$ cat src/rtl/uart_frame_pkg.sv
// Shared definitions for the UART frame controller: parser states, error codes, SOF default.
package uart_frame_pkg;

  typedef enum logic [2:0] {
    ST_IDLE,
    ST_ADDR,
    ST_LEN,
    ST_DATA,
    ST_CHK,
    ST_COMMIT
  } state_e;

  localparam logic [1:0] ERR_NONE = 2'b00;
  localparam logic [1:0] ERR_LEN  = 2'b01;
  localparam logic [1:0] ERR_CHK  = 2'b10;
  localparam logic [1:0] ERR_TMO  = 2'b11;

  localparam logic [7:0] SOF_DEFAULT = 8'hA5;

endpackage

$ cat src/rtl/frame_payload_buf.sv
// Payload holding buffer: one synchronous write port, one combinational read port.
module frame_payload_buf #(
  parameter int DEPTH = 16,
  parameter int AW    = 4
) (
  input  logic          i_Clk,
  input  logic          i_We,
  input  logic [AW-1:0] i_WAddr,
  input  logic [7:0]    i_WData,
  input  logic [AW-1:0] i_RAddr,
  output logic [7:0]    o_RData
);

  logic [7:0] mem_q [DEPTH];

  always_ff @(posedge i_Clk) begin
    if (i_We) mem_q[i_WAddr] <= i_WData;
  end

  assign o_RData = mem_q[i_RAddr];

endmodule

$ cat src/rtl/uart_rx_frame_ctrl.sv
// Parses SOF/ADDR/LEN/PAYLOAD/CHK frames from the UART receiver and commits verified payloads.
// Optional inter-byte timeout enabled by defining UART_FRAME_TIMEOUT_EN.
module uart_rx_frame_ctrl
  import uart_frame_pkg::*;
#(
  parameter int         MAX_LEN      = 16,
  parameter logic [7:0] SOF_BYTE     = SOF_DEFAULT,
  parameter int         TIMEOUT_CLKS = 50000
) (
  input  logic       i_Clk,
  input  logic       i_Rst,
  input  logic       i_fDone,
  input  logic [7:0] i_Data,
  output logic       o_WrEn,
  output logic [7:0] o_WrAddr,
  output logic [7:0] o_WrData,
  output logic       o_fFrameOk,
  output logic       o_fFrameErr,
  output logic [1:0] o_ErrCode,
  output logic       o_Busy
);

  localparam int         LW        = $clog2(MAX_LEN + 1);
  localparam int         AW        = (MAX_LEN > 1) ? $clog2(MAX_LEN) : 1;
  localparam logic [7:0] MAX_LEN_B = 8'(MAX_LEN);

  state_e          state_q, state_d;
  logic [7:0]      base_q, base_d;
  logic [7:0]      chk_q, chk_d;
  logic [LW-1:0]   len_q, len_d;
  logic [LW-1:0]   idx_q, idx_d;
  logic            ok_q, ok_d;
  logic            err_q, err_d;
  logic [1:0]      code_q, code_d;
  logic            buf_we;
  logic [7:0]      buf_rdata;
  logic            tmo_hit;

  frame_payload_buf #(.DEPTH(MAX_LEN), .AW(AW)) u_buf (
    .i_Clk   (i_Clk),
    .i_We    (buf_we),
    .i_WAddr (idx_q[AW-1:0]),
    .i_WData (i_Data),
    .i_RAddr (idx_q[AW-1:0]),
    .o_RData (buf_rdata)
  );

`ifdef UART_FRAME_TIMEOUT_EN
  localparam int TW = $clog2(TIMEOUT_CLKS + 1);
  logic [TW-1:0] tmo_cnt_q, tmo_cnt_d;
  logic          tmo_active;

  // Counts silent clocks while a frame is open; any byte restarts the count.
  always_comb begin
    tmo_active = (state_q == ST_ADDR) || (state_q == ST_LEN) ||
                 (state_q == ST_DATA) || (state_q == ST_CHK);
    tmo_cnt_d  = (tmo_active && !i_fDone) ? tmo_cnt_q + TW'(1) : '0;
    tmo_hit    = tmo_active && !i_fDone && (tmo_cnt_q == TW'(TIMEOUT_CLKS - 1));
  end

  always_ff @(posedge i_Clk) begin
    if (i_Rst) tmo_cnt_q <= '0;
    else       tmo_cnt_q <= tmo_cnt_d;
  end
`else
  assign tmo_hit = 1'b0;
`endif

  always_comb begin
    state_d = state_q;
    base_d  = base_q;
    chk_d   = chk_q;
    len_d   = len_q;
    idx_d   = idx_q;
    ok_d    = 1'b0;
    err_d   = 1'b0;
    code_d  = ERR_NONE;
    buf_we  = 1'b0;
    case (state_q)
      ST_IDLE: begin
        if (i_fDone && (i_Data == SOF_BYTE)) state_d = ST_ADDR;
      end
      ST_ADDR: begin
        if (i_fDone) begin
          base_d  = i_Data;
          chk_d   = i_Data;
          state_d = ST_LEN;
        end
      end
      ST_LEN: begin
        if (i_fDone) begin
          if (i_Data > MAX_LEN_B) begin
            err_d   = 1'b1;
            code_d  = ERR_LEN;
            state_d = ST_IDLE;
          end else begin
            chk_d   = chk_q ^ i_Data;
            len_d   = i_Data[LW-1:0];
            idx_d   = '0;
            state_d = (i_Data == 8'h00) ? ST_CHK : ST_DATA;
          end
        end
      end
      ST_DATA: begin
        if (i_fDone) begin
          buf_we = 1'b1;
          chk_d  = chk_q ^ i_Data;
          if ((idx_q + LW'(1)) == len_q) begin
            idx_d   = '0;
            state_d = ST_CHK;
          end else begin
            idx_d = idx_q + LW'(1);
          end
        end
      end
      ST_CHK: begin
        if (i_fDone) begin
          if (i_Data != chk_q) begin
            err_d   = 1'b1;
            code_d  = ERR_CHK;
            state_d = ST_IDLE;
          end else if (len_q == '0) begin
            ok_d    = 1'b1;
            state_d = ST_IDLE;
          end else begin
            state_d = ST_COMMIT;
          end
        end
      end
      ST_COMMIT: begin
        // Bytes arriving here are dropped; line spacing makes that impossible in practice.
        if ((idx_q + LW'(1)) == len_q) begin
          idx_d   = '0;
          ok_d    = 1'b1;
          state_d = ST_IDLE;
        end else begin
          idx_d = idx_q + LW'(1);
        end
      end
      default: state_d = ST_IDLE;
    endcase
    if (tmo_hit) begin
      err_d   = 1'b1;
      code_d  = ERR_TMO;
      state_d = ST_IDLE;
    end
  end

  always_ff @(posedge i_Clk) begin
    if (i_Rst) begin
      state_q <= ST_IDLE;
      idx_q   <= '0;
      ok_q    <= 1'b0;
      err_q   <= 1'b0;
      code_q  <= ERR_NONE;
    end else begin
      state_q <= state_d;
      idx_q   <= idx_d;
      ok_q    <= ok_d;
      err_q   <= err_d;
      code_q  <= code_d;
    end
  end

  // Frame data registers carry no reset; they are always reloaded before use.
  always_ff @(posedge i_Clk) begin
    base_q <= base_d;
    chk_q  <= chk_d;
    len_q  <= len_d;
  end

  assign o_WrEn      = (state_q == ST_COMMIT);
  assign o_WrAddr    = o_WrEn ? (base_q + 8'(idx_q)) : 8'h00;
  assign o_WrData    = o_WrEn ? buf_rdata : 8'h00;
  assign o_fFrameOk  = ok_q;
  assign o_fFrameErr = err_q;
  assign o_ErrCode   = code_q;
  assign o_Busy      = (state_q != ST_IDLE);

endmodule

$ cat config.mk
export PLATFORM = asap7
export DESIGN_NAME = uart_rx_frame_ctrl
export DESIGN_NICKNAME = d
export VERILOG_FILES = /design/src/rtl/uart_frame_pkg.sv /design/src/rtl/frame_payload_buf.sv /design/src/rtl/uart_rx_frame_ctrl.sv
export SDC_FILE = /design/constraint.sdc
export NUM_CORES = 1
export LEC_CHECK = 0
export ABC_AREA = 1
export BUFFER_PORTS_ARGS = -buffer_cell BUFx2_ASAP7_75t_R
export CAP_MARGIN = 10
export CORE_ASPECT_RATIO = 0.9
export CORE_MARGIN = 1
export CORE_UTILIZATION = 55
export CORNER = BC
export CTS_CLUSTER_DIAMETER = 20
export DETAILED_ROUTE_END_ITERATION = 7
export MAX_ROUTING_LAYER = M5
export PLACE_DENSITY = 0.74
export SLEW_MARGIN = 20
export SYNTH_ARGS = -nofsm -noshare
export SYNTH_HDL_FRONTEND = slang
export SYNTH_SLANG_ARGS = --single-unit
$ cat constraint.sdc
# times in ps, capacitances in fF
create_clock -name i_Clk -period 236 [get_ports i_Clk]
set_clock_uncertainty 10 [all_clocks]
set_input_delay 11.8 -clock i_Clk [delete_from_list [all_inputs] [get_ports i_Clk]]
set_output_delay 11.8 -clock i_Clk [all_outputs]
set_load 1 [all_outputs]
$ cat asap7_excerpts/config.mk
# From asap7/config.mk (excerpt)
# The design's config.mk overrides what is set with ?=.
export DONT_USE_CELLS          = *x1p*_ASAP7* *xp*_ASAP7*
export DONT_USE_CELLS          += SDF* ICG*
export IO_PLACER_H             ?= M4
export IO_PLACER_V             ?= M5
export PLACE_DENSITY ?= 0.60
export MIN_ROUTING_LAYER       ?= M2
export MIN_CLK_ROUTING_LAYER   ?= M4
export MAX_ROUTING_LAYER       ?= M7
$ cat asap7_excerpts/tech.lef
# From asap7/lef/asap7_tech_1x_201209.lef (excerpt)
LAYER M2
  TYPE ROUTING ;
  DIRECTION HORIZONTAL ;
  WIDTH 0.018 ;
  PITCH 0.045 0.036 ;
END M2
LAYER M3
  TYPE ROUTING ;
  DIRECTION VERTICAL ;
  PITCH 0.036 ;
  WIDTH 0.018 ;
END M3
LAYER M4
  TYPE ROUTING ;
  DIRECTION HORIZONTAL ;
  PITCH 0.048 ;
  WIDTH 0.024 ;
END M4
LAYER M5
  TYPE ROUTING ;
  DIRECTION VERTICAL ;
  PITCH 0.048 ;
  WIDTH 0.024 ;
END M5
LAYER M6
  TYPE ROUTING ;
  DIRECTION HORIZONTAL ;
  PITCH 0.064 ;
  WIDTH 0.032 ;
END M6
LAYER M7
  TYPE ROUTING ;
  DIRECTION VERTICAL ;
  PITCH 0.064 ;
  WIDTH 0.032 ;
  TYPE ROUTING ;
  DIRECTION VERTICAL ;
END M7
# From asap7/lef/asap7sc7p5t_28_R_1x_220121a.lef (excerpt)
SITE asap7sc7p5t
  CLASS CORE ;
  SIZE 0.054 BY 0.270 ;
END asap7sc7p5t
$ cat asap7_excerpts/setRC.tcl
# From asap7/setRC.tcl (excerpt)
# Resistance in kohm and capacitance in fF, per um of wire. Final timing uses extracted values instead.
set_layer_rc -layer M2 -resistance 4.62311E-02 -capacitance 1.84542E-01
set_layer_rc -layer M3 -resistance 3.63251E-02 -capacitance 1.53955E-01
set_layer_rc -layer M4 -resistance 2.03083E-02 -capacitance 1.89434E-01
set_layer_rc -layer M5 -resistance 1.93005E-02 -capacitance 1.71593E-01
set_layer_rc -layer M6 -resistance 1.18619E-02 -capacitance 1.76146E-01
set_layer_rc -layer M7 -resistance 1.25311E-02 -capacitance 1.47030E-01
set_wire_rc -signal -resistance 3.23151E-02 -capacitance 1.73323E-01
set_wire_rc -clock -resistance 5.13971E-02 -capacitance 1.44549E-01
$ cat asap7_excerpts/cells.lib
/* Excerpt of the cell library that the flow read, with its values unchanged. Cells: for some kinds
   of gate, the type with the most total area after synthesis (run 1). Some cells of the worst setup
   path after synthesis (run 1) are included. Delay tables are given for some arcs of that path. All
   files have the units and conditions of the first. Everything else is left out. */
/* asap7/lib/NLDM/asap7sc7p5t_AO_RVT_FF_nldm_211120.lib.gz */
library (asap7sc7p5t_AO_RVT_FF_nldm_211120) {
  delay_model : table_lookup;
  capacitive_load_unit (1,ff);
  leakage_power_unit : "1pW";
  time_unit : "1ps";
  voltage_unit : "1V";
  nom_temperature : 0;
  nom_voltage : 0.77;
  operating_conditions (PVT_0P77V_0C) {
    process : 1;
    temperature : 0;
    voltage : 0.77;
  }
  cell (AO21x1_ASAP7_75t_R) {
    area : 0.08748;
    leakage_power () {
      value : 82.0151;
    }
    pin (Y) {
      direction : output;
      function : "(A1 * A2) + (B)";
      max_capacitance : 46.08;
    }
    pin (A1) {
      direction : input;
      capacitance : 0.620008;
    }
    pin (A2) {
      direction : input;
      capacitance : 0.634173;
    }
    pin (B) {
      direction : input;
      capacitance : 0.634463;
    }
  }
}
/* asap7/lib/NLDM/asap7sc7p5t_INVBUF_RVT_FF_nldm_220122.lib.gz */
library (asap7sc7p5t_INVBUF_RVT_FF_nldm_211120) {
  lu_table_template (delay_template_7x7_x1) {
    variable_1 : input_net_transition;
    variable_2 : total_output_net_capacitance;
  }
  cell (BUFx3_ASAP7_75t_R) {
    area : 0.08748;
    pin (Y) {
      direction : output;
      function : "A";
      max_capacitance : 92.16;
      timing () {
        related_pin : "A";
        timing_sense : positive_unate;
        timing_type : combinational;
        cell_fall (delay_template_7x7_x1) {
          index_1 ("5, 10, 20, 40, 80, 160, 320");
          index_2 ("1.44, 2.88, 5.76, 11.52, 23.04, 46.08, 92.16");
          values ( \
            "12.1753, 13.7857, 16.5021, 21.2998, 30.376, 48.2728, 83.9723", \
            "13.7892, 15.4008, 18.1104, 22.91, 31.9999, 49.9048, 85.5989", \
            "16.8735, 18.4813, 21.196, 26.0084, 35.091, 52.977, 88.6855", \
            "21.4569, 23.1935, 26.0286, 30.9357, 40.0614, 57.9568, 93.6266", \
            "27.9178, 29.7985, 32.795, 37.8172, 47.0131, 64.9496, 100.498", \
            "36.7644, 38.8452, 42.1467, 47.4446, 56.6964, 74.5096, 110.114", \
            "49.6091, 51.953, 55.6697, 61.3955, 71.0156, 88.8578, 124.479" \
          );
        }
      }
    }
    pin (A) {
      direction : input;
      capacitance : 0.693513;
    }
  }
  cell (INVx1_ASAP7_75t_R) {
    area : 0.04374;
    pin (Y) {
      direction : output;
      function : "!A";
      max_capacitance : 46.08;
      timing () {
        related_pin : "A";
        timing_sense : negative_unate;
        timing_type : combinational;
        cell_rise (delay_template_7x7_x1) {
          index_1 ("5, 10, 20, 40, 80, 160, 320");
          index_2 ("0.72, 1.44, 2.88, 5.76, 11.52, 23.04, 46.08");
          values ( \
            "5.14806, 7.10554, 10.9386, 18.4988, 33.611, 63.8098, 124.057", \
            "6.61307, 8.77241, 12.5882, 20.1878, 35.2695, 65.3812, 125.717", \
            "8.68634, 11.5546, 16.0743, 23.6779, 38.7117, 68.7532, 129.057", \
            "11.5826, 15.3862, 21.4407, 30.6086, 45.8807, 76.0423, 136.01", \
            "15.5679, 20.7902, 28.861, 41.2033, 59.6935, 89.9615, 149.886", \
            "21.3729, 28.3053, 39.0587, 55.8996, 80.5968, 117.616, 178.899", \
            "30.1036, 39.2435, 53.6985, 75.924, 109.691, 159.007, 233.942" \
          );
        }
      }
    }
    pin (A) {
      direction : input;
      capacitance : 0.683716;
    }
  }
}
/* asap7/lib/NLDM/asap7sc7p5t_OA_RVT_FF_nldm_211120.lib.gz */
library (asap7sc7p5t_OA_RVT_FF_nldm_211120) {
  cell (OA21x2_ASAP7_75t_R) {
    area : 0.10206;
    leakage_power () {
      value : 118.393;
    }
    pin (Y) {
      direction : output;
      function : "(A1 * B) + (A2 * B)";
      max_capacitance : 92.16;
    }
    pin (A1) {
      direction : input;
      capacitance : 0.618357;
    }
    pin (A2) {
      direction : input;
      capacitance : 0.64849;
    }
    pin (B) {
      direction : input;
      capacitance : 0.636321;
    }
  }
}
/* asap7/lib/NLDM/asap7sc7p5t_SIMPLE_RVT_FF_nldm_211120.lib.gz */
library (asap7sc7p5t_SIMPLE_RVT_FF_nldm_250407) {
  lu_table_template (delay_template_7x7) {
    variable_1 : input_net_transition;
    variable_2 : total_output_net_capacitance;
  }
  cell (NAND2x1_ASAP7_75t_R) {
    area : 0.08748;
    cell_leakage_power : 73.0228;
    leakage_power () {
      value : 73.0228;
    }
    pin (Y) {
      direction : output;
      function : "(!A) + (!B)";
      max_capacitance : 46.08;
      timing () {
        related_pin : "B";
        timing_sense : negative_unate;
        timing_type : combinational;
        cell_fall (delay_template_7x7) {
          index_1 ("5, 10, 20, 40, 80, 160, 320");
          index_2 ("0.72, 1.44, 2.88, 5.76, 11.52, 23.04, 46.08");
          values ( \
            "5.07962, 6.60964, 9.56679, 15.401, 26.994, 50.1675, 96.4414", \
            "6.2146, 8.04685, 11.0664, 16.9149, 28.5445, 51.6913, 98.0291", \
            "7.52647, 9.95867, 13.8238, 19.9753, 31.6101, 54.7895, 101.113", \
            "9.01385, 12.2779, 17.3905, 25.3686, 37.7962, 60.9974, 107.375", \
            "10.4924, 14.7092, 21.5665, 32.2384, 48.427, 73.4517, 119.847", \
            "11.2839, 16.9624, 26.0131, 40.2937, 61.8858, 94.5008, 144.766", \
            "10.0819, 17.6799, 29.8127, 48.5209, 77.6413, 121.129, 186.739" \
          );
        }
      }
    }
    pin (A) {
      direction : input;
      capacitance : 1.07898;
    }
    pin (B) {
      direction : input;
      capacitance : 1.08055;
    }
  }
  cell (NOR2x1_ASAP7_75t_R) {
    area : 0.08748;
    cell_leakage_power : 45.8729;
    leakage_power () {
      value : 45.8729;
    }
    pin (Y) {
      direction : output;
      function : "(!A * !B)";
      max_capacitance : 46.08;
    }
    pin (A) {
      direction : input;
      capacitance : 1.08944;
    }
    pin (B) {
      direction : input;
      capacitance : 1.10419;
    }
  }
}
/* asap7/lib/NLDM/asap7sc7p5t_SEQ_RVT_FF_nldm_220123.lib */
library (asap7sc7p5t_SEQ_RVT_FF_nldm_220123) {
  cell (DFFHQNx1_ASAP7_75t_R) {
    area : 0.2916;
    leakage_power () {
      value : 150.698;
    }
    pin (QN) {
      direction : output;
      function : "IQN";
      max_capacitance : 46.08;
    }
    pin (CLK) {
      direction : input;
      capacitance : 0.52201;
    }
    pin (D) {
      direction : input;
      capacitance : 0.62135;
    }
    ff (IQN,IQNN) {
      clocked_on : "CLK";
      next_state : "!D";
    }
  }
}
Use of the excerpt's cells after synthesis (run 1)
- instances and area (library cell ; number ; total area (µm²)):
    DFFHQNx1 ; 165 ; 48.114
    AO21x1 ; 196 ; 17.146
    OA21x2 ; 146 ; 14.901
    NAND2x1 ; 115 ; 10.060
    NOR2x1 ; 102 ; 8.923
    INVx1 ; 87 ; 3.805
    BUFx3 ; 16 ; 1.400
    other types (25) ; 168 ; 17.963
    total ; 995 ; 122.312

Worst setup path after synthesis (run 1), arc by arc
OpenSTA, ideal clock, no wires.
- path kind: register to register
- clock arrival at the launching flip-flop: 0.0 ps
- arcs (library cell ; timing arc ; transitions ; slew at the input (ps) ; fanout ; load (fF) ; cell delay (ps) ; output arrival (ps)):
    DFFHQNx1 ; CLK -> QN ; rise -> fall ; 0.0 ; 6 ; 5.26 ; 47.4 ; 47.4
    INVx1 ; A -> Y ; fall -> rise ; 35.9 ; 4 ; 3.18 ; 21.2 ; 68.6
    AND3x1 ; A -> Y ; rise -> rise ; 27.0 ; 3 ; 3.00 ; 28.5 ; 97.1
    AND3x1 ; A -> Y ; rise -> rise ; 22.5 ; 3 ; 3.24 ; 28.4 ; 125.5
    NAND2x1 ; B -> Y ; rise -> fall ; 23.6 ; 7 ; 7.31 ; 24.1 ; 149.6
    BUFx3 ; A -> Y ; fall -> fall ; 37.3 ; 10 ; 7.26 ; 26.6 ; 176.2
    NAND2x1 ; B -> Y ; fall -> rise ; 16.0 ; 1 ; 0.64 ; 8.9 ; 185.1
    OA21x2 ; B -> Y ; rise -> rise ; 12.0 ; 1 ; 0.62 ; 16.0 ; 201.1
- arrival time: 201.1 ps
- data required time: 210.9 ps
- slack: 9.8 ps

==> results of run 1 <==
==> path summary, 6_finish.rpt <==
| kind | cells after the start | start | to | slack, ps |
|---|---|---|---|---|
| worst min register to register | 2 | u_buf.mem_q[11][5]$_DFFE_PP_ | u_buf.mem_q[11][5]$_DFFE_PP_ | 35 |
| worst max register to register | 11 | idx_q[0]$_SDFFE_PP0P_ | register | 8 |
| worst max-delay path | 9 | register | o_WrData[4] | -33 |
| worst min-delay path | 5 | i_Data[7] | u_buf.mem_q[10][7]$_DFFE_PP_ | 2 |
==> what timing repair did <==
| item | CTS | global route |
|---|---|---|
| setup buffers | 15 | 2 |
| gates resized for setup | 44 | 4 |
| cloned | 6 | 0 |
| endpoints found under the setup margin | 23 | 20 |
| hold buffers | 29 | 0 |
| hold endpoints to repair | 145 | 0 |
| pin swaps | 15 | 4 |
==> per-stage QoR <==
stage                     setup TNS [ps]  instance area, um2
final                               -346                 140
after global routing                -454                 140
after CTS                           -316                 139
after detailed placement               0                 128
after global placement                 0                 128
after floorplan                        0                 122
==> cell families (layout without fill, tap and decap cells) <==
family | count (synthesis) | in the layout | share of synthesized area
compound gates | 385 | 385 | 0.303
xor+xnor | 17 | 17 | 0.0224
fa+ha+maj | 2 | 2 | 0.00274
buf+inv | 160 | 261 | 0.0771
flops | 165 | 165 | 0.393
simple gates | 266 | 266 | 0.201
==> cell type report <==
cell class                 count  area share
timing repair buffer         131      0.0892
clock inverter                 2     0.00104
multi-input combinational    670       0.466
clock buffer                  29      0.0441
inverter                      99      0.0330
sequential                   165       0.345
tap                          104      0.0217
==> worst max-delay path: cells and delay by family (launching register included) <==
| family | cells | cell delay, ps |
|---|---|---|
| buf+inv | 3 | 55 |
| compound gates | 4 | 64 |
| simple gates | 2 | 17 |
| flops | 1 | 43 |
==> cell usage after synthesis, drive strengths merged <==
cell type	number	area [um2]
OR4	4	0.408
NAND3	10	1.60
NOR2	106	9.51
OR2	1	0.0875
MAJ	1	0.131
NAND2	116	10.2
AND3	17	1.53
FA	1	0.204
OAI21	15	1.75
OA211	2	0.233
NOR3	1	0.160
INV	99	4.52
AND2	5	0.496
DFFHQN	165	48.1
XNOR2	1	0.160
AND4	5	0.510
AOI21	26	3.03
OR5	1	0.117
XOR2	16	2.58
BUF	61	4.91
OA21	146	14.9
AO21	196	17.1
==> report_power, final <==
group          total, mW  internal, mW  switching (mW)
Clock               1.14         0.731           0.408
Combinational      0.106        0.0501          0.0562
Sequential          1.08          1.07         0.00845
==> layer usage <==
layer  track usage  part of all wire  vias to the layer above  wire length [um]
M7               -                 0                        -                 0
M6               -                 0                        0                 0
M5          0.0132            0.0086                        0                22
M4          0.0329              0.10                       33               260
M3           0.212              0.48                      477              1220
M2           0.263              0.41                     4798              1050
M1               -                 -                     3447                 -
==> state kept, by name (all words and copies together) (netlist names), named ones only <==
name         cells
base_q           8
o_fFrameErr      1
u_buf.mem_q    128
idx_q            5
len_q            5
o_ErrCode        2
state_q          3
o_fFrameOk       1
chk_q            8
==> run summary, run 1 <==
Post-place setup slack: 0.801 ps
First-pass GRT wire length: 3.94 mm
Initial detailed-routing violation count: 166
Count of cell types in the netlist: 32
WHS: 2.30 ps
Final setup margin: -32.9 ps
Starting density of the core: 0.556
Core Box Area: 220 um2
Max Freq: 3720 MHz
GP Congestion: 0.599
Die Height: 16.1 um
Seq/Total Area, Yosys: 0.393
Commonest non-fill, non-tap cell in the layout: AO21x1
RSZ-0062 raised after global routing: true
Area grow syn2layout: 14.2%
Area of the die: 286 um2
Overall power: 2.33 mW
Worst setup SP type: register
Yosys warns: 1
CP max FO: 16
Routed WL: 2.55 mm
Worst Hold Class: input port to register
CP Capture Type: primary output
Post-DP HPWL: 1.58 mm
Number of max-cap violations: 0
GRT Resource Usage Total: 0.139
Share of cells above drive strength 1: 0.334
Violated checks: setup timing
Htree depth: 4
Critical path's most frequent cell: AO21x1
Worst VDD drop: 9.04 mV
Final slew viol count: 0
Critical path's slowest cell: DFFHQNx1
Measured slew at the worst slew-check pin: 108 ps
Seq cells post-synth: 165
Largest net degree at the start of global routing: 33
CTS root buffer: BUFx4
GR Overflow Total: 0
Vias in the first global route: 7604
Non-filler cells, final: 1200
Antenna cells: 0
Vias: 8755
Leakage power: 107 nW
Num CTS Buffers: 17
Fill count: 1106
Outcome: complete, but fails checks
Chip Width: 17.7 um
CTS tree: built
Boundary pin count: 33
Clock Sinks: 165
Syn Area/Cell: 0.123 um2
Max-slew headroom: 0.662
Port Buffer Count: 32
Drt pass-1 iters: 5
Most frequent cells in the layout: AO21x1 (194), DFFHQNx1 (161), OA21x2 (146)
Post-DR vias/cell: 7.30
Fin util: 0.635
Synthesized instance count: 995
Critical path required time: 214 ps
Area of the multi-input gates: 65.1 um2
Crit path DAT: 247 ps
Wire length per cell: 2.12 um
FF+latch area: 48.2 um2
Residual DRC count: 0
Hold Fails Final Rpt: 0
ANT nets after route: 0
Placed cells: 1117
Final cycle utilization of the critical path: 1.14
Tmin final: 269 ps
Later-pin clock latency in the skew report: 62 ps
Syn nets: 1007
Crit-path cells: BUFx3 > BUFx16f > AO21x1 > AO21x1 > NAND2x1 > NAND2x1 > AO21x1 > AOI21x1 > BUFx3
Final Setup Violations: 13
CP max stage delay: 43 ps
Num rows: 52
Clock Tree Buf Depth: 2
Synth Cell Area: 122 um2
Power per Cell Area: 16700 nW/um2
Crit path kind: register to primary output
Final nets: 1096
Clock slew at reported path FFs: 13 ps
No activity file was read; power rests on OpenSTA's default activity.
==> run 2: changes to the inputs <==
--- a/config.mk
+++ b/config.mk
@@ -8,14 +8,16 @@
 export ABC_AREA = 1
 export BUFFER_PORTS_ARGS = -buffer_cell BUFx2_ASAP7_75t_R
 export CAP_MARGIN = 10
+export CELL_PAD_IN_SITES_DETAIL_PLACEMENT = 0
+export CELL_PAD_IN_SITES_GLOBAL_PLACEMENT = 2
 export CORE_ASPECT_RATIO = 0.9
 export CORE_MARGIN = 1
-export CORE_UTILIZATION = 55
+export CORE_UTILIZATION = 41
 export CORNER = BC
 export CTS_CLUSTER_DIAMETER = 20
 export DETAILED_ROUTE_END_ITERATION = 7
 export MAX_ROUTING_LAYER = M5
-export PLACE_DENSITY = 0.74
+export PLACE_DENSITY_LB_ADDON = 0.1
 export SLEW_MARGIN = 20
 export SYNTH_ARGS = -nofsm -noshare
 export SYNTH_HDL_FRONTEND = slang
==> run 2 against run 1 <==
Against the previous run:
- the run still ends with setup timing unresolved
- maximum frequency fell by 2.9%
- clock power is 8% lower
- sequential cell count stayed put
- via count shrank 1.5%
- die area increased by 30%
- largest power group is now sequential cells
- count of clock-buffer cells in the layout fell by 2
- combinational power hardly changed
- highest routed layer unchanged
- largest cell class unchanged
- register-to-register slack got worse by 18 ps
==> run summary, run 2 (same netlist as run 1, synthesis figures left out) <==
Outcome: complete, but fails checks
Violated checks: setup timing
Wire length per cell: 2.34 um
CTS root buffer: BUFx4
Largest Register: u_buf.mem_q
Largest net degree at the start of global routing: 33
Critical path's most frequent cell: AO21x1
Final nets: 1107
Clock Tree Buf Depth: 2
Worst Path Buf+Inv: 2
Die Height: 18.4 um
Share of cells above drive strength 1: 0.339
Area of the die: 371 um2
Htree depth: 4
CP max stage delay: 53 ps
ANT nets after route: 0
Max-slew headroom: 0.768
Boundary pin count: 33
Commonest non-fill, non-tap cell in the layout: AO21x1
Critical path's slowest cell: DFFHQNx2
Vias in the first global route: 7658
Crit path DAT: 255 ps
Most frequent cells in the layout: AO21x1 (194), DFFHQNx1 (161), OA21x2 (146)
Placed Area: 130 um2
Number of max-cap violations: 0
Post-DR vias/cell: 7.03
Port Buffer Count: 32
Core Box Area: 294 um2
Final setup margin: -41.0 ps
CTS tree: built
Final cycle utilization of the critical path: 1.17
Worst VDD drop: 5.99 mV
FF-to-FF Start: idx_q[0]$_SDFFE_PP0P_
Power per Cell Area: 15800 nW/um2
Worst Hold End: state_q[2]$_SDFFE_PP0P_
CP Capture Type: primary output
Flop-to-flop setup slack: -10 ps
CP max FO: 32
RSZ-0062 raised after global routing: true
GP Congestion: 0.632
Hold Path Cell Cnt: 6
Drt pass-1 iters: 3
Worst Hold Launch: i_Rst
Overall power: 2.24 mW
First-pass GRT wire length: 4.34 mm
Clock Sinks: 165
Top cell family by delay on the critical path: compound AO/OA/AOI/OAI gates
Max Freq: 3610 MHz
Flip-flop count of the largest register after layout: 128
Tmin final: 277 ps
Starting density of the core: 0.416
GR Overflow Total: 0
Setup TNS: -477 ps
Biggest regs: u_buf.mem_q: 128 flops, base_q: 8 flops, chk_q: 8 flops
Num rows: 60
Measured slew at the worst slew-check pin: 74.1 ps
Critical path required time: 214 ps
Clock slew at reported path FFs: 14 ps
Final non-filler cell area: 141 um2
Post-DP HPWL: 1.80 mm
Chip Width: 20.2 um
Worst setup SP type: register
Routed WL: 2.87 mm
Crit-path cells: BUFx24 > AO21x1 > AO21x1 > NAND2x1 > NAND2x1 > AO21x1 > AOI21x1 > BUFx3
Vias: 8626
Crit path kind: register to primary output
Hold Fails Final Rpt: 0
Initial detailed-routing violation count: 168
Antenna cells: 0
Residual DRC count: 0
GRT Resource Usage Total: 0.124
Worst Hold Class: input port to register
Num CTS Buffers: 17
Area grow syn2layout: 15.4%
Leakage power: 109 nW
Worst Reg2Reg Path Length in Cells: 12
Later-pin clock latency in the skew report: 63 ps
Final slew viol count: 0
Final Setup Violations: 24
run 2: worst min-delay path: stages:
cell     delay, ps
BUFx2           10
BUFx2           11
BUFx2           11
BUFx2           12
BUFx2           22
AOI21x1          8
run 2: worst max path at each step:
stage	from	end	slack, ps	cells past startpoint
3_3_place_gp	idx_q[0]$_SDFFE_PP0P_	idx_q[3]$_SDFFE_PP0P_	7	9
2_1_floorplan	state_q[1]$_SDFFE_PP0P_	u_buf.mem_q[3][1]$_DFFE_PP_	10	7
4_1_cts	register	o_WrData[7]	-39	8
5_1_grt	register	o_WrData[4]	-49	8
6_report	register	o_WrData[4]	-41	8
3_5_place_dp	idx_q[0]$_SDFFE_PP0P_	register	3	9
run 2: area by class of cell:
cell class	count	area, um2
clock inverters	4	0.292
inverters	99	4.61
repair buffers	142	14.2
clock buffers	27	5.39
multi-input cells	670	65.0
well taps	120	3.50
flip-flops and latches	165	48.2
fillers	1614	153
run 2: stage by stage:
step	std cells	setup WS, ps	utilization	hold WS [ps]
floorplan	995	9.83	-	5.38
global placement	1143	7.45	0.441	23.0
detailed placement	1143	3.41	0.441	23.2
CTS	1219	-38.8	0.477	0.319
global route	1227	-48.8	0.480	0.234
finish	1227	-41.0	0.480	2.37
run 2: layer usage:
metal	vias to the layer above	global-route usage	wire, um
M1	3468	-	-
M2	4877	0.247	1380
M3	247	0.182	1340
M4	34	0.0197	125
M5	0	0.0154	32
M6	0	-	0
M7	-	-	0
run 2: repair_timing:
| item | CTS | global route |
|---|---|---|
| setup buffers | 8 | 9 |
| gates resized for setup | 36 | 11 |
| pin swaps | 29 | 8 |
| hold buffers | 33 | 0 |
| endpoints found under the hold margin | 141 | 0 |
| setup endpoints to repair | 16 | 25 |
| cloned | 5 | 0 |
run 2: power breakdown:
group	total (mW)	internal, mW	leakage, nW	switching, mW
clock	1.05	0.642	5.31	0.410
sequential	1.08	1.07	23.5	0.00884
combinational	0.106	0.0492	80.6	0.0564
==> run 3: changes to the inputs <==
--- a/config.mk
+++ b/config.mk
@@ -15,9 +15,11 @@
 export CORE_UTILIZATION = 41
 export CORNER = BC
 export CTS_CLUSTER_DIAMETER = 20
+export CTS_CLUSTER_SIZE = 16
 export DETAILED_ROUTE_END_ITERATION = 7
 export MAX_ROUTING_LAYER = M5
 export PLACE_DENSITY_LB_ADDON = 0.1
+export REMOVE_ABC_BUFFERS = 1
 export SLEW_MARGIN = 20
 export SYNTH_ARGS = -nofsm -noshare
 export SYNTH_HDL_FRONTEND = slang
==> run 3 against run 2 <==
Against the previous run:
- the flow still finishes with violations (setup timing)
- power grew 7.5%
- critical path depth is 1 lower
- sequential cell count is the same
- non-clock buffer count is 7 higher
- worst hold slack worse by 1.3 ps
- critical path type unchanged
- highest routed layer unchanged
==> run summary, run 3 (same netlist as run 1, synthesis figures left out) <==
Worst Hold Class: input port to register
Leakage power: 110 nW
Largest Register: u_buf.mem_q
Tmin final: 277 ps
Drt pass-1 iters: 3
Chip Width: 20.2 um
CTS root buffer: BUFx4
Later-pin clock latency in the skew report: 68 ps
Flip-flop count of the largest register after layout: 128
Crit path DAT: 256 ps
GRT Resource Usage Total: 0.122
Final slew viol count: 0
RSZ-0062 raised after global routing: true
Hold Fails Final Rpt: 0
Die Height: 18.4 um
Switching share of power: 0.209
Starting density of the core: 0.416
Critical path required time: 214 ps
Num rows: 60
CTS tree: built
Fin util: 0.485
Largest net degree at the start of global routing: 33
First-pass GRT wire length: 4.25 mm
Clock Sinks: 165
Measured slew at the worst slew-check pin: 79.5 ps
Worst setup SP type: register
Placed Area: 129 um2
Post-DP HPWL: 1.79 mm
Initial detailed-routing violation count: 165
Clock Power Share: 0.506
Biggest regs: u_buf.mem_q: 128 flops, base_q: 8 flops, chk_q: 8 flops
Wire length per cell: 2.29 um
Worst Reg2Reg Path Length in Cells: 11
Vias: 8631
WHS: 1.05 ps
Core Box Area: 294 um2
Boundary pin count: 33
Max-slew headroom: 0.751
CP Capture Type: primary output
Flop pwr share: 0.448
Violated checks: setup timing
Share of cells above drive strength 1: 0.345
Area of the die: 371 um2
Post-place setup slack: 7.54 ps
Clock Tree Buf Depth: 2
Vias in the first global route: 7560
Crit path kind: register to primary output
Final Setup Violations: 14
Final setup margin: -41.3 ps
GP Congestion: 0.595
Max Freq: 3610 MHz
Routed WL: 2.83 mm
Sw Pwr: 0.503 mW
Hold Path Cell Cnt: 5
Clock slew at reported path FFs: 16 ps
GR Overflow Total: 0
Residual DRC count: 0
Antenna cells: 0
Num CTS Buffers: 17
Final non-filler cell area: 143 um2
Final cycle utilization of the critical path: 1.18
Combinational group share of total power: 0.045
Htree depth: 4
Number of max-cap violations: 0
Most frequent cells in the layout: AO21x1 (194), DFFHQNx1 (161), OA21x2 (146)
Post-DR vias/cell: 6.99
Worst VDD drop: 6.70 mV
Int Power: 1.90 mW
CP max FO: 22
Fill count: 1545
Final nets: 1114
Area grow syn2layout: 16.7%
Port Buffer Count: 32
Commonest non-fill, non-tap cell in the layout: AO21x1
Outcome: complete, but fails checks
ANT nets after route: 0
Power per Cell Area: 16900 nW/um2
==> run 3: changes by cell type in the layout (fill, tap and decap cells not counted) <==
| cell | previous run | this run |
|---|---|---|
| BUFx2 | 54 | 58 |
| NAND2x1 | 115 | 112 |
| NAND2x2 | 1 | 4 |
| BUFx10 | 16 | 18 |
| BUFx24 | 2 | 4 |
| INVx3 | 6 | 4 |
| BUFx12 | 5 | 4 |
| BUFx16f | 1 | 0 |
| BUFx4f | 4 | 5 |
| BUFx6f | 22 | 23 |
| INVx1 | 84 | 85 |
| INVx2 | 12 | 11 |
| INVx5 | 0 | 1 |
| INVx6 | 0 | 1 |
==> run 3: final cells by class <==
class / instances / area [um2] / share of cell area
Sequential cell: 165 / 48.2 / 0.338
Inverter: 99 / 4.59 / 0.0322
Timing Repair Buffer: 149 / 14.5 / 0.102
Tap cell: 120 / 3.50 / 0.0245
Multi-Input combinational cell: 670 / 65.1 / 0.457
Clock buffer: 28 / 6.40 / 0.0449
Clock inverter: 4 / 0.365 / 0.00255
==> run 3: final timing paths <==
check                                     from                            to  slack [ps]
hold / removal                       i_Data[0]           base_q[0]$_DFFE_PP_           1
setup / recovery                      register                   o_WrData[2]         -41
setup reg to reg         idx_q[0]$_SDFFE_PP0P_                      register           1
hold reg to reg   u_buf.mem_q[11][0]$_DFFE_PP_  u_buf.mem_q[11][0]$_DFFE_PP_          35
==> run 3: layer usage <==
layer	global-route usage	vias to the layer above	routed length [um]
M7	-	-	0
M6	-	0	0
M5	0.0164	0	34
M4	0.0193	41	148
M3	0.179	303	1320
M2	0.240	4804	1330
M1	-	3483	-
==> run 3: power groups by stage <==
stage | Sequential (mW) | Clock, mW | Combinational, mW
finish | 1.08 | 1.22 | 0.109
global route | 1.08 | 1.26 | 0.114
CTS | 1.08 | 1.22 | 0.107
detailed placement | 1.11 | 0 | 0.0939
global placement | 1.11 | 0 | 0.0939
floorplan | 1.11 | 0 | 0.0587
==> run 3: worst max-delay path: stages, from the launching register on <==
cell and delay [ps]:
DFFHQNx2 53, BUFx10 26, OA21x2 23, OA21x2 12, OA21x2 17, OA21x2 19
OA21x2 18, BUFx2 14
==> run 3: repair_timing <==
action / in CTS / in global routing
hold buffers: 32 / 3
setup buffers: 9 / 12
gates cloned: 5 / 1
endpoints found under the hold margin: 141 / 5
endpoints found under the setup margin: 16 / 25
resized for setup: 45 / 15
pin swaps: 16 / 15
==> run 3: per-stage QoR <==
stage	total power, mW	std cells	TNS (ps)
after global routing	2.45	1235	-598
after floorplan	1.17	934	-1764
after detailed placement	1.21	1144	0
final	2.41	1235	-442
after CTS	2.41	1222	-416
after global placement	1.21	1144	0
